[src/rtl/lap_sampler_pkg.sv]
// Shared types and constants for the stopwatch lap sampler.
// Latency: none (types, constants and a pure helper function only).
// Backpressure: not applicable.
package lap_sampler_pkg;

    typedef enum logic [1:0] {
        ST_IDLE  = 2'd0,
        ST_RUN   = 2'd1,
        ST_PAUSE = 2'd2
    } state_t;

    localparam int DIGIT_W  = 4;
    localparam int SAMPLE_W = 8;
    localparam logic [DIGIT_W-1:0] BCD_MAX = 4'd9;

    // True when a BCD digit is at its top value and the next increment must wrap.
    function automatic logic digit_at_max(input logic [DIGIT_W-1:0] digit);
        return (digit == BCD_MAX);
    endfunction

endpackage

[src/rtl/lap_sampler_bcd_digit_ctr.sv]
// One BCD digit (0-9) with increment input and ripple carry output.
// Latency: digit updates one cycle after inc; carry_out is combinational from inc.
// Backpressure: none; every inc pulse is counted.
module bcd_digit_ctr
    import lap_sampler_pkg::*;
(
    input  logic               clk,
    input  logic               reset,
    input  logic               clr,
    input  logic               inc,
    output logic [DIGIT_W-1:0] digit_out,
    output logic               carry_out
);

    logic [DIGIT_W-1:0] digit_q;
    logic [DIGIT_W-1:0] digit_d;

    // Next digit: clear has priority, increment wraps 9 -> 0.
    always_comb begin
        digit_d = digit_q;
        if (clr) begin
            digit_d = '0;
        end else if (inc) begin
            digit_d = digit_at_max(digit_q) ? '0 : digit_q + DIGIT_W'(1);
        end
    end

    // Digit register.
    always_ff @(posedge clk) begin
        if (reset) begin
            digit_q <= '0;
        end else begin
            digit_q <= digit_d;
        end
    end

    assign digit_out = digit_q;
    assign carry_out = inc && digit_at_max(digit_q);

endmodule

[src/rtl/lap_sampler.sv]
// Stopwatch front end: BCD 00-99 seconds counter with start/stop/clear and lap capture.
// Latency: button press to strobe/state change 1 cycle (DEBOUNCE_CYCLES+2 with LAP_SAMPLER_DEBOUNCE_EN).
// Backpressure: none; the lap stash always accepts, so every capture is a one-cycle strobe.
module lap_sampler
    import lap_sampler_pkg::*;
#(
    parameter int TICKS_PER_UNIT  = 100_000_000,
    parameter int DEBOUNCE_CYCLES = 1_000_000
) (
    input  logic                clk,
    input  logic                reset,
    input  logic                btn_start,
    input  logic                btn_lap,
    input  logic                btn_clear,
    output logic [SAMPLE_W-1:0] time_out,
    output logic [SAMPLE_W-1:0] sample_out,
    output logic                sample_valid,
    output logic                running
);

    localparam int PW = (TICKS_PER_UNIT > 1) ? $clog2(TICKS_PER_UNIT) : 1;

    // Button bit order: [0]=start, [1]=lap, [2]=clear.
    logic [2:0] btn_raw;
    logic [2:0] btn_lvl;

    assign btn_raw = {btn_clear, btn_lap, btn_start};

`ifdef LAP_SAMPLER_DEBOUNCE_EN
    localparam int DB_W = $clog2(DEBOUNCE_CYCLES + 1);

    for (genvar i = 0; i < 3; i++) begin : g_db
        logic [DB_W-1:0] cnt_q;
        logic [DB_W-1:0] cnt_d;
        logic            filt_q;
        logic            filt_d;

        // Count consecutive cycles the raw level disagrees with the filtered one; flip once stable.
        always_comb begin
            cnt_d  = '0;
            filt_d = filt_q;
            if (btn_raw[i] != filt_q) begin
                if (cnt_q == DB_W'(DEBOUNCE_CYCLES)) begin
                    filt_d = btn_raw[i];
                end else begin
                    cnt_d = cnt_q + DB_W'(1);
                end
            end
        end

        // Filtered level resets high so a button held through reset is not a press.
        always_ff @(posedge clk) begin
            if (reset) begin
                cnt_q  <= '0;
                filt_q <= 1'b1;
            end else begin
                cnt_q  <= cnt_d;
                filt_q <= filt_d;
            end
        end

        assign btn_lvl[i] = filt_q;
    end
`else
    assign btn_lvl = btn_raw;
`endif

    logic [2:0]          btn_prev_q;
    logic [2:0]          btn_press;
    state_t              state_q;
    state_t              state_d;
    logic [PW-1:0]       presc_q;
    logic [PW-1:0]       presc_d;
    logic [SAMPLE_W-1:0] sample_q;
    logic [SAMPLE_W-1:0] sample_d;
    logic                sample_vld_q;
    logic                sample_vld_d;
    logic                running_q;
    logic                running_d;
    logic                start_p;
    logic                lap_p;
    logic                clr_p;
    logic                tick;
    logic                clear_evt;
    logic                capture;
    logic [DIGIT_W-1:0]  ones_digit;
    logic [DIGIT_W-1:0]  tens_digit;
    logic                ones_carry;
    logic                tens_carry_unused;

    assign btn_press = btn_lvl & ~btn_prev_q;
    assign start_p   = btn_press[0];
    assign lap_p     = btn_press[1];
    assign clr_p     = btn_press[2];

    assign tick      = (state_q == ST_RUN) && (presc_q == PW'(TICKS_PER_UNIT - 1));
    assign clear_evt = (state_q == ST_PAUSE) && clr_p;
    assign capture   = lap_p && ((state_q == ST_RUN) || (state_q == ST_PAUSE));

    // Next-state, prescaler and lap capture, all judged against this cycle's state and time.
    always_comb begin
        state_d = state_q;
        unique case (state_q)
            ST_IDLE:  if (start_p) state_d = ST_RUN;
            ST_RUN:   if (start_p) state_d = ST_PAUSE;
            ST_PAUSE: begin
                // Clear beats start when both are pressed together.
                if (clr_p) begin
                    state_d = ST_IDLE;
                end else if (start_p) begin
                    state_d = ST_RUN;
                end
            end
            default:  state_d = ST_IDLE;
        endcase

        presc_d = presc_q;
        if (clear_evt) begin
            presc_d = '0;
        end else if (state_q == ST_RUN) begin
            presc_d = tick ? '0 : presc_q + PW'(1);
        end

        sample_d     = capture ? time_out : sample_q;
        sample_vld_d = capture;
        running_d    = (state_d == ST_RUN);
    end

    // Control registers; reset drops any pending strobe.
    always_ff @(posedge clk) begin
        if (reset) begin
            btn_prev_q   <= 3'b111;
            state_q      <= ST_IDLE;
            presc_q      <= '0;
            sample_q     <= '0;
            sample_vld_q <= 1'b0;
            running_q    <= 1'b0;
        end else begin
            btn_prev_q   <= btn_lvl;
            state_q      <= state_d;
            presc_q      <= presc_d;
            sample_q     <= sample_d;
            sample_vld_q <= sample_vld_d;
            running_q    <= running_d;
        end
    end

    bcd_digit_ctr u_ones (
        .clk       (clk),
        .reset     (reset),
        .clr       (clear_evt),
        .inc       (tick),
        .digit_out (ones_digit),
        .carry_out (ones_carry)
    );

    // Tens carry is dropped: 99 wraps silently to 00.
    bcd_digit_ctr u_tens (
        .clk       (clk),
        .reset     (reset),
        .clr       (clear_evt),
        .inc       (ones_carry),
        .digit_out (tens_digit),
        .carry_out (tens_carry_unused)
    );

    assign time_out     = {tens_digit, ones_digit};
    assign sample_out   = sample_q;
    assign sample_valid = sample_vld_q;
    assign running      = running_q;

endmodule

[config.mk]
export PLATFORM = ihp-sg13g2
export DESIGN_NAME = lap_sampler
export DESIGN_NICKNAME = d
export VERILOG_FILES = /design/src/rtl/lap_sampler_pkg.sv /design/src/rtl/lap_sampler_bcd_digit_ctr.sv /design/src/rtl/lap_sampler.sv
export SDC_FILE = /design/constraint.sdc
export NUM_CORES = 1
export LEC_CHECK = 0
export ABC_CLOCK_PERIOD_IN_PS = 1400
export BUFFER_PORTS_ARGS = -buffer_cell sg13g2_buf_2
export CORE_MARGIN = 20
export CORE_UTILIZATION = 31
export DETAILED_ROUTE_END_ITERATION = 10
export GPL_ROUTABILITY_DRIVEN = 0
export SLEW_MARGIN = 40
export SYNTH_ARGS = -nofsm -noshare
export SYNTH_HDL_FRONTEND = slang
export SYNTH_SLANG_ARGS = --single-unit
[constraint.sdc]
create_clock -name clk -period 1.4 [get_ports clk]
set_input_delay 0.14 -clock clk [delete_from_list [all_inputs] [get_ports clk]]
set_output_delay 0.14 -clock clk [all_outputs]
set_load 0.01 [all_outputs]
==> results.toml, run 1 <==
[status]
status = "finished, final reports clean"

[sta]
finalClockSkew_ns = 0.00420
finalCritPeriodShare = 0.912
drv_slew = 0
setup_viol = 0
whs_ns = 0.0472
fin_ws_ns = 0.123
slew_headroom = 0.866
fanout_violations = 0
finalHoldViolCount = 0
fmax_mhz = 783
min_period_ns = 1.28
rsz0062_at_grt = "false"
setup-tns-final_ns = 0
worstMarginPinSlew_ns = 0.336

[hold_path]
hold_end = "sample_valid$_SDFF_PP0_"
hold_path_depth = 2
worstHoldStart = "reset"
hold_class = "in2reg"

[clocking]
ctsHoldBuffers = 0
path_clk_slew_ns = 0.05
clock_latency_ns = 0.23
cts_buffers = 9
htreeDepth = 3
root_buffer = "buf_4"
cts_tree = "done"
cts_sinks = 49
clock_path_buffers = 2

[power]
power_leakage_uw = 0.527
p_per_area_nw_per_um2 = 472
ir_drop_mv = 5.07

[placement]
dp_cells = 346
hpwl_mm = 5.27
portBuffers = 22
dpl_worst_slack_ns = 0.0712

[drt]
drt_iter0_drc = 86
remaining_drc_errors = 0
vias = 1954
viasPerCell = 5.35
drt_pass1_iterations = 4
wire_per_inst_um = 18.8
antenna_left = 0
route.final.wire_length_mm = 6.87

[cells_and_area]
fin_util = 0.395
fin_nets = 365
area_growth_pct = 20.4
drive_above_1_share = 0.0959
mostFrequentLayoutCells = "dfrbpq_1, tiehi, nor2_1"
fill_cells = 852
antenna_cells = 0
final_cells = 365

[floorplanning]
fp.dieH_um = 160
die_x_um = 160
dieArea_um2 = 25400
core_area_um2 = 13500
fp-row-count = 30
initial_core_util = 0.328
ios = 23
num_tap_cells = 0

[synthesis]
syn_area_per_cell_um2 = 17.2
synth-seq-cells = 49
netlist_area_um2 = 4430
synth.area.mux_share = 0.00410
synth-xor-area-share = 0.0852
synth_comb_area_leader = "simple AND/OR/NAND/NOR gates"
synth_warnings = 1
synth_cell_types = 25
synth-simple-area-share = 0.283
syn_inst = 258
seq_area_frac_synth = 0.542
synth_compound_area_frac = 0.0672

[setup_path]
r2r-start = "presc_q[9]$_SDFFE_PP0P_"
worstSetupStartpointType = "flip-flop"
max_stage_delay_ns = 0.26
critPathRequiredTime_ns = 1.51
crit_path_end_kind = "flip-flop"
cp.arrival_ns = 1.38
crit_slowest_cell = "dfrbpq_1"
path_class = "reg2reg"
path_cells = "nand4_1, nor2_1, buf_1, nand4_1, xor2_1, nor2_1"
crit_path_start = "presc_q[9]$_SDFFE_PP0P_"
regToRegEndpoint = "presc_q[21]$_SDFFE_PP0P_"
worst-path-max-fanout = 6
ff2ff_setup_slack_ns = 0.12
rr_worst_depth = 6

[global_routing]
antenna_found_initial = 0
track_usage = 0.0378
grt_max_degree = 9
grt_overflow = 0
grt_pass1_vias = 1971
grt_pass1_wl_mm = 11.3

[flow_run]
max_cap_viol_count = 0
critical path: cells and delay by family (launching register included):
kind,cells,cell delay (ns)
simple gates,4,0.62
flops,1,0.26
buf+inv,1,0.15
xor+xnor,1,0.13
through the flow:
step           cell area [µm²]  power, µW
4_1_cts                   5280       2540
2_1_floorplan             4780       1950
3_5_place_dp              5110       1980
3_3_place_gp              5110       1970
5_1_grt                   5330       2600
6_report                  5330       2510
layout make-up:
cell class	count	area (µm²)	share of cell area
clock buffers	9	131	0.0245
clock inverters	7	38.1	0.00715
inverters	4	21.8	0.00408
multi-input cells	197	1950	0.365
flip-flops and latches	49	2400	0.450
tie cells	49	356	0.0667
repair buffers	50	437	0.0820
what timing repair did:
action | CTS | global route
setup buffers | 0 | 3
setup endpoints to repair | 0 | 6
gates resized for setup | 0 | 2
registers in the layout, summed over array words and instances, names as in the netlist:
name	cells
btn_prev_q	3
presc_q	27
sample_out	8
sample_valid	1
state_q	2
u_ones.digit_out	4
u_tens.digit_out	4
cell usage after synthesis:
master / count / share of area
xor2_1: 19 / 0.062
nand3_1: 8 / 0.016
a21o_1: 2 / 0.0057
xnor2_1: 7 / 0.023
nor2_1: 34 / 0.056
inv_1: 4 / 0.0049
nor4_1: 5 / 0.012
nand2_1: 33 / 0.054
nor3_1: 1 / 0.0020
o21ai_1: 8 / 0.016
nand2b_1: 7 / 0.014
a21oi_1: 22 / 0.045
or3_1: 4 / 0.011
and4_1: 5 / 0.016
nand4_1: 16 / 0.039
nor2b_1: 6 / 0.012
and2_1: 5 / 0.010
and3_1: 4 / 0.011
nor3_2: 1 / 0.0037
tiehi: 1 / 0.0016
dfrbpq_1: 49 / 0.54
or4_1: 4 / 0.013
buf_1: 7 / 0.011
or2_1: 5 / 0.010
mux2_1: 1 / 0.0041
routing by layer:
layer,vias up,global-route usage,wire (µm)
Metal5,-,0,0
Metal3,28,0.0651,3300
Metal1,1087,-,-
Metal4,0,0,115
Metal2,839,0.0887,3450
worst max-delay path by stage:
| stage | depth (start not counted) | slack, ns | endpoint |
|---|---|---|---|
| after floorplan | 5 | 0.14 | u_ones.digit_out[2]$_SDFFE_PP0P_ |
| after global placement | 7 | 0.11 | presc_q[26]$_SDFFE_PP0P_ |
| after detailed placement | 7 | 0.07 | presc_q[19]$_SDFFE_PP0P_ |
| after CTS | 7 | 0.06 | presc_q[19]$_SDFFE_PP0P_ |
| after global routing | 6 | 0.02 | u_ones.digit_out[1]$_SDFFE_PP0P_ |
| final | 6 | 0.12 | presc_q[21]$_SDFFE_PP0P_ |
logic make-up (layout without fill, tap and decap cells):
| logic type | count (synthesis) | count (layout) |
|---|---|---|
| buffers and inverters | 11 | 70 |
| flip-flops | 49 | 49 |
| other | 1 | 49 |
| AO/OA/AOI/OAI | 32 | 32 |
| XOR/XNOR | 26 | 26 |
| AND/OR/NAND/NOR | 138 | 138 |
| multiplexers | 1 | 1 |
report_power, final:
| part | switching, µW | internal (µW) | total (µW) |
|---|---|---|---|
| Sequential | 2.06 | 1890 | 1890 |
| Combinational | 42.6 | 16.2 | 58.8 |
| Clock | 313 | 252 | 566 |
Note: power is estimated with default switching activity, not from simulation.
==> run 2, diff against run 1 <==
Settings changed: CORE_UTILIZATION 31 to 45.
==> run 2 against run 1 <==
  * Global-route usage up 1.2 points
  * Total power up 0.21%
  * Critical path type unchanged
  * Cell area unchanged
  * Combinational power down 1%
  * Clock skew up 0.0013 ns
  * Die area down 24%
==> results.toml, run 2 (same netlist as run 1, synthesis figures left out) <==
[status]
status = "finished, final reports clean"

[cells_and_area]
top_register = "presc_q"
final_cells = 369
mostFrequentLayoutCells = "dfrbpq_1, tiehi, nor2_1"
area_growth_pct = 20.4
antenna_cells = 0
fin_nets = 369
drive_above_1_share = 0.0949
largest_reg_flops = 27

[floorplanning]
fp.dieH_um = 139
die_x_um = 139
initial_core_util = 0.474
core_area_um2 = 9340
dieArea_um2 = 19400
ios = 23
fp-row-count = 25
num_tap_cells = 0

[clocking]
root_buffer = "buf_4"
path_clk_slew_ns = 0.05
cts_buffers = 9
clock_path_buffers = 2
clock_latency_ns = 0.23
cts_sinks = 49
ctsHoldBuffers = 0
cts_tree = "done"
htreeDepth = 3
ctsResizeCount = 0

[placement]
dp_cells = 347
hpwl_mm = 5.31
dpl_worst_slack_ns = 0.00705
portBuffers = 22

[global_routing]
grt_overflow = 0
grt_pass1_vias = 1930
track_usage = 0.0494
grt_pass1_wl_mm = 11.2
antenna_found_initial = 0
grt_max_degree = 9

[flow_run]
max_cap_viol_count = 0

[drt]
route.final.wire_length_mm = 6.96
antenna_left = 0
remaining_drc_errors = 0
drt_iter0_drc = 72
drt_pass1_iterations = 4
vias = 1954
wire_per_inst_um = 18.9
viasPerCell = 5.30

[sta]
min_period_ns = 1.33
setup-tns-final_ns = 0
finalClockSkew_ns = 0.00549
finalCritPeriodShare = 0.947
fin_ws_ns = 0.0746
slew_headroom = 0.860
setup_viol = 0
fanout_violations = 0
finalHoldViolCount = 0
worstMarginPinSlew_ns = 0.350
fmax_mhz = 754
drv_slew = 0

[setup_path]
cp.arrival_ns = 1.43
critPathRequiredTime_ns = 1.50
worst-path-max-fanout = 7
worstSetupStartpointType = "flip-flop"
crit_path_end_kind = "flip-flop"
path_class = "reg2reg"

[power]
p_per_area_nw_per_um2 = 473
power_leakage_uw = 0.268
ir_drop_mv = 5.64

[hold_path]
hold_class = "in2reg"
run 2: timing repair:
action,in CTS,in global routing
gates cloned,0,0
hold endpoints to repair,0,0
setup endpoints to repair,1,20
pin swaps,1,2
setup buffers,1,5
run 2: per-stage QoR:
stage | cell area [µm²] | util | total power (µW) | hold WS, ns
2_1_floorplan | 4780 | - | 1950 | 0.193
3_3_place_gp | 5110 | 0.547 | 1970 | 0.286
3_5_place_dp | 5110 | 0.547 | 1980 | 0.290
4_1_cts | 5290 | 0.566 | 2550 | 0.0757
5_1_grt | 5330 | 0.570 | 2600 | 0.0684
6_report | 5330 | 0.570 | 2520 | 0.0856
run 2: final timing paths:
kind / cells past startpoint / end / from / slack [ns]
hold / removal: 2 / btn_prev_q[0]$_SDFF_PP1_ / btn_start / 0.09
setup / recovery: 8 / u_ones.digit_out[2]$_SDFFE_PP0P_ / presc_q[6]$_SDFFE_PP0P_ / 0.07
setup reg to reg: 8 / u_ones.digit_out[2]$_SDFFE_PP0P_ / presc_q[6]$_SDFFE_PP0P_ / 0.07
hold reg to reg: 2 / sample_out[7]$_SDFFE_PP0P_ / sample_out[7]$_SDFFE_PP0P_ / 0.30
run 2: area by class of cell:
type | instances | area, µm²
Multi-Input combinational cell | 197 | 1950
Inverter | 4 | 21.8
Timing Repair Buffer | 54 | 437
Sequential cell | 49 | 2400
Clock buffer | 9 | 131
Clock inverter | 7 | 38.1
Fill cell | 519 | 4010
Tie cell | 49 | 356
run 2: worst max-delay path, cell delays in order, from the launching register on:
cell,delay (ns)
dfrbpq_1,0.21
nand4_1,0.12
buf_2,0.12
nor3_2,0.11
buf_2,0.15
nand4_1,0.12
buf_1,0.15
or3_1,0.15
a21oi_1,0.08
run 2: report_power, final:
part | internal (µW) | switching [µW]
logic | 16.0 | 42.1
registers | 1890 | 2.88
clock network | 252 | 319
run 2: per-layer routing:
metal / wire length (µm) / global-route usage
Metal2: 3820 / 0.124
Metal3: 3130 / 0.0793
Metal4: 18 / 0
Metal5: 0 / 0
==> run 3, diff against run 2 <==
Settings changed: ABC_AREA set to 1, ABC_CLOCK_PERIOD_IN_PS 1400 to 1710.
Clock period 1.4 ns to 1.71 ns, I/O delays scaled along.
==> run 3 against run 2 <==
  * Utilization shrank 1.0 points
  * Critical endpoint is now presc_q[22]$_SDFFE_PP0P_
  * Via count grew 1.9%
  * Global-route usage grew 0.074 points
  * Critical path type unchanged
  * Hold slack lost 0.0083 ns
  * Total power shrank 18%
  * Highest routed layer unchanged
==> results.toml, run 3 <==
[sta]
whs_ns = 0.0773
finalHoldViolCount = 0
fmax_mhz = 678
finalCritPeriodShare = 0.862
slew_headroom = 0.818
fanout_violations = 0
drv_slew = 0
min_period_ns = 1.47
setup-tns-final_ns = 0
finalClockSkew_ns = 0.00565
rsz0062_at_grt = "false"
setup_viol = 0
worstMarginPinSlew_ns = 0.457

[drt]
wire_per_inst_um = 17.0
drt_iter0_drc = 138
antenna_left = 0
remaining_drc_errors = 0
viasPerCell = 5.04
route.final.wire_length_mm = 6.73
drt_pass1_iterations = 4
vias = 1991

[synthesis]
seq_area_frac_synth = 0.533
synth-seq-cells = 49
netlist_area_um2 = 4500
synth_compound_area_frac = 0.0972
synth_comb_area_leader = "simple AND/OR/NAND/NOR gates"
synth_warnings = 1
synth-xor-area-share = 0.00968
netlist_top_cells_area = "dfrbpq_1, a21oi_1, inv_1, nand2_1, nor2_1"
synth.area.mux_share = 0
ys.flop_type = "dfrbpq_1"
syn_inst = 303
synth_top_area_share = 0.533
syn_area_per_cell_um2 = 14.9
synth_cell_types = 26
synth-simple-area-share = 0.289
synth_most_common_cell = "dfrbpq_1"
synth_commonest_cells = "dfrbpq_1, inv_1, nand2_1"
synth_top_area_cell = "dfrbpq_1"

[setup_path]
critPathRequiredTime_ns = 1.83
crit_path_end_kind = "flip-flop"
cp.arrival_ns = 1.59
worstSetupStartpointType = "flip-flop"
path_class = "reg2reg"
worst-path-max-fanout = 8

[floorplanning]
fp.dieH_um = 140
ios = 23
num_tap_cells = 0
fp-row-count = 25
initial_core_util = 0.479
dieArea_um2 = 19600
die_x_um = 140
core_area_um2 = 9390

[placement]
portBuffers = 22
hpwl_mm = 5.35

[cells_and_area]
multi_input_area_um2 = 1780
fill_cells = 561
drive_above_1_share = 0.132
top_register = "presc_q"
mostFrequentLayoutCells = "inv_1, dfrbpq_1, tiehi"
fin_nets = 395
antenna_cells = 0
area_growth_pct = 16.9
final_common_cell = "inv_1"
final-seq-area_um2 = 2400
largest_reg_flops = 27

[clocking]
root_buffer = "buf_4"
ctsHoldBuffers = 0
cts_buffers = 9
cts_tree = "done"
htreeDepth = 3
cts_setup_buffers = 0
path_clk_slew_ns = 0.05
clock_latency_ns = 0.24
cts_sinks = 49
clock_path_buffers = 2
ctsResizeCount = 0

[power]
p_seq_frac = 0.748
internal-power_uw = 1770
p_per_area_nw_per_um2 = 395
total_power_uw = 2080
p_sw_frac = 0.147
comb_power_share = 0.027
power_leakage_uw = 0.267
ir_drop_mv = 3.60
power_switching_uw = 305
power_frac_clock = 0.225

[global_routing]
grt_max_degree = 9
grt_pass1_vias = 1978
grt_pass1_wl_mm = 11.2
antenna_found_initial = 0
track_usage = 0.0501
grt_overflow = 0

[flow_run]
max_cap_viol_count = 0

[hold_path]
hold_class = "in2reg"

[status]
status = "finished, final reports clean"
[run 3: routing by layer]
layer / global-route usage / vias up / routed length (µm)
Metal5: 0 / - / 0
Metal4: 0 / 0 / 84
Metal3: 0.0776 / 14 / 3030
Metal2: 0.129 / 828 / 3620
Metal1: - / 1149 / -
[run 3: stage by stage]
stage / instances / util / setup slack (ns) / instance area (µm²)
after CTS: 395 / 0.560 / 0.236 / 5260
after detailed placement: 379 / 0.542 / 0.259 / 5090
after floorplan: 351 / - / 0.467 / 4850
after global routing: 395 / 0.560 / 0.0349 / 5260
after global placement: 379 / 0.542 / 0.249 / 5090
final: 395 / 0.560 / 0.236 / 5260
[run 3: area by class of cell]
cell class                 count  area share
multi-input combinational    198       0.338
tie                           49      0.0676
inverter                      50      0.0524
sequential                    49       0.456
clock buffer                   9      0.0248
timing repair buffer          33      0.0531
clock inverter                 7     0.00724
[run 3: path summary, 6_finish.rpt]
path,slack [ns],cells after the start,endpoint,from
worst min-delay path,0.08,2,sample_valid$_SDFF_PP0_,reset
worst max-delay path,0.24,10,presc_q[22]$_SDFFE_PP0P_,presc_q[8]$_SDFFE_PP0P_
worst min register to register,0.29,2,sample_out[7]$_SDFFE_PP0P_,sample_out[7]$_SDFFE_PP0P_
worst max register to register,0.24,10,presc_q[22]$_SDFFE_PP0P_,presc_q[8]$_SDFFE_PP0P_
[run 3: kinds of logic after synthesis]
kind of cell / count (synthesis)
flip-flops: 49
XOR/XNOR: 3
other: 1
buffers and inverters: 55
AO/OA/AOI/OAI: 47
AND/OR/NAND/NOR: 148
[run 3: worst max-delay path: stages, from the launching register on]
cell and delay (ns):
dfrbpq_1 0.25, nand2_2 0.07, inv_1 0.05, nand2_2 0.07
nor3_2 0.13, nand4_1 0.21, nor3_2 0.26, nand2_2 0.12
nor2b_2 0.09, nor2_1 0.05, nor2_2 0.05
[run 3: power by group through the flow]
stage	Sequential, µW	Combinational (µW)	Clock (µW)
floorplan	1580	37.4	0
global placement	1570	56.0	0
detailed placement	1580	55.8	0
CTS	1550	56.0	489
global route	1550	66.4	527
finish	1550	56.8	467
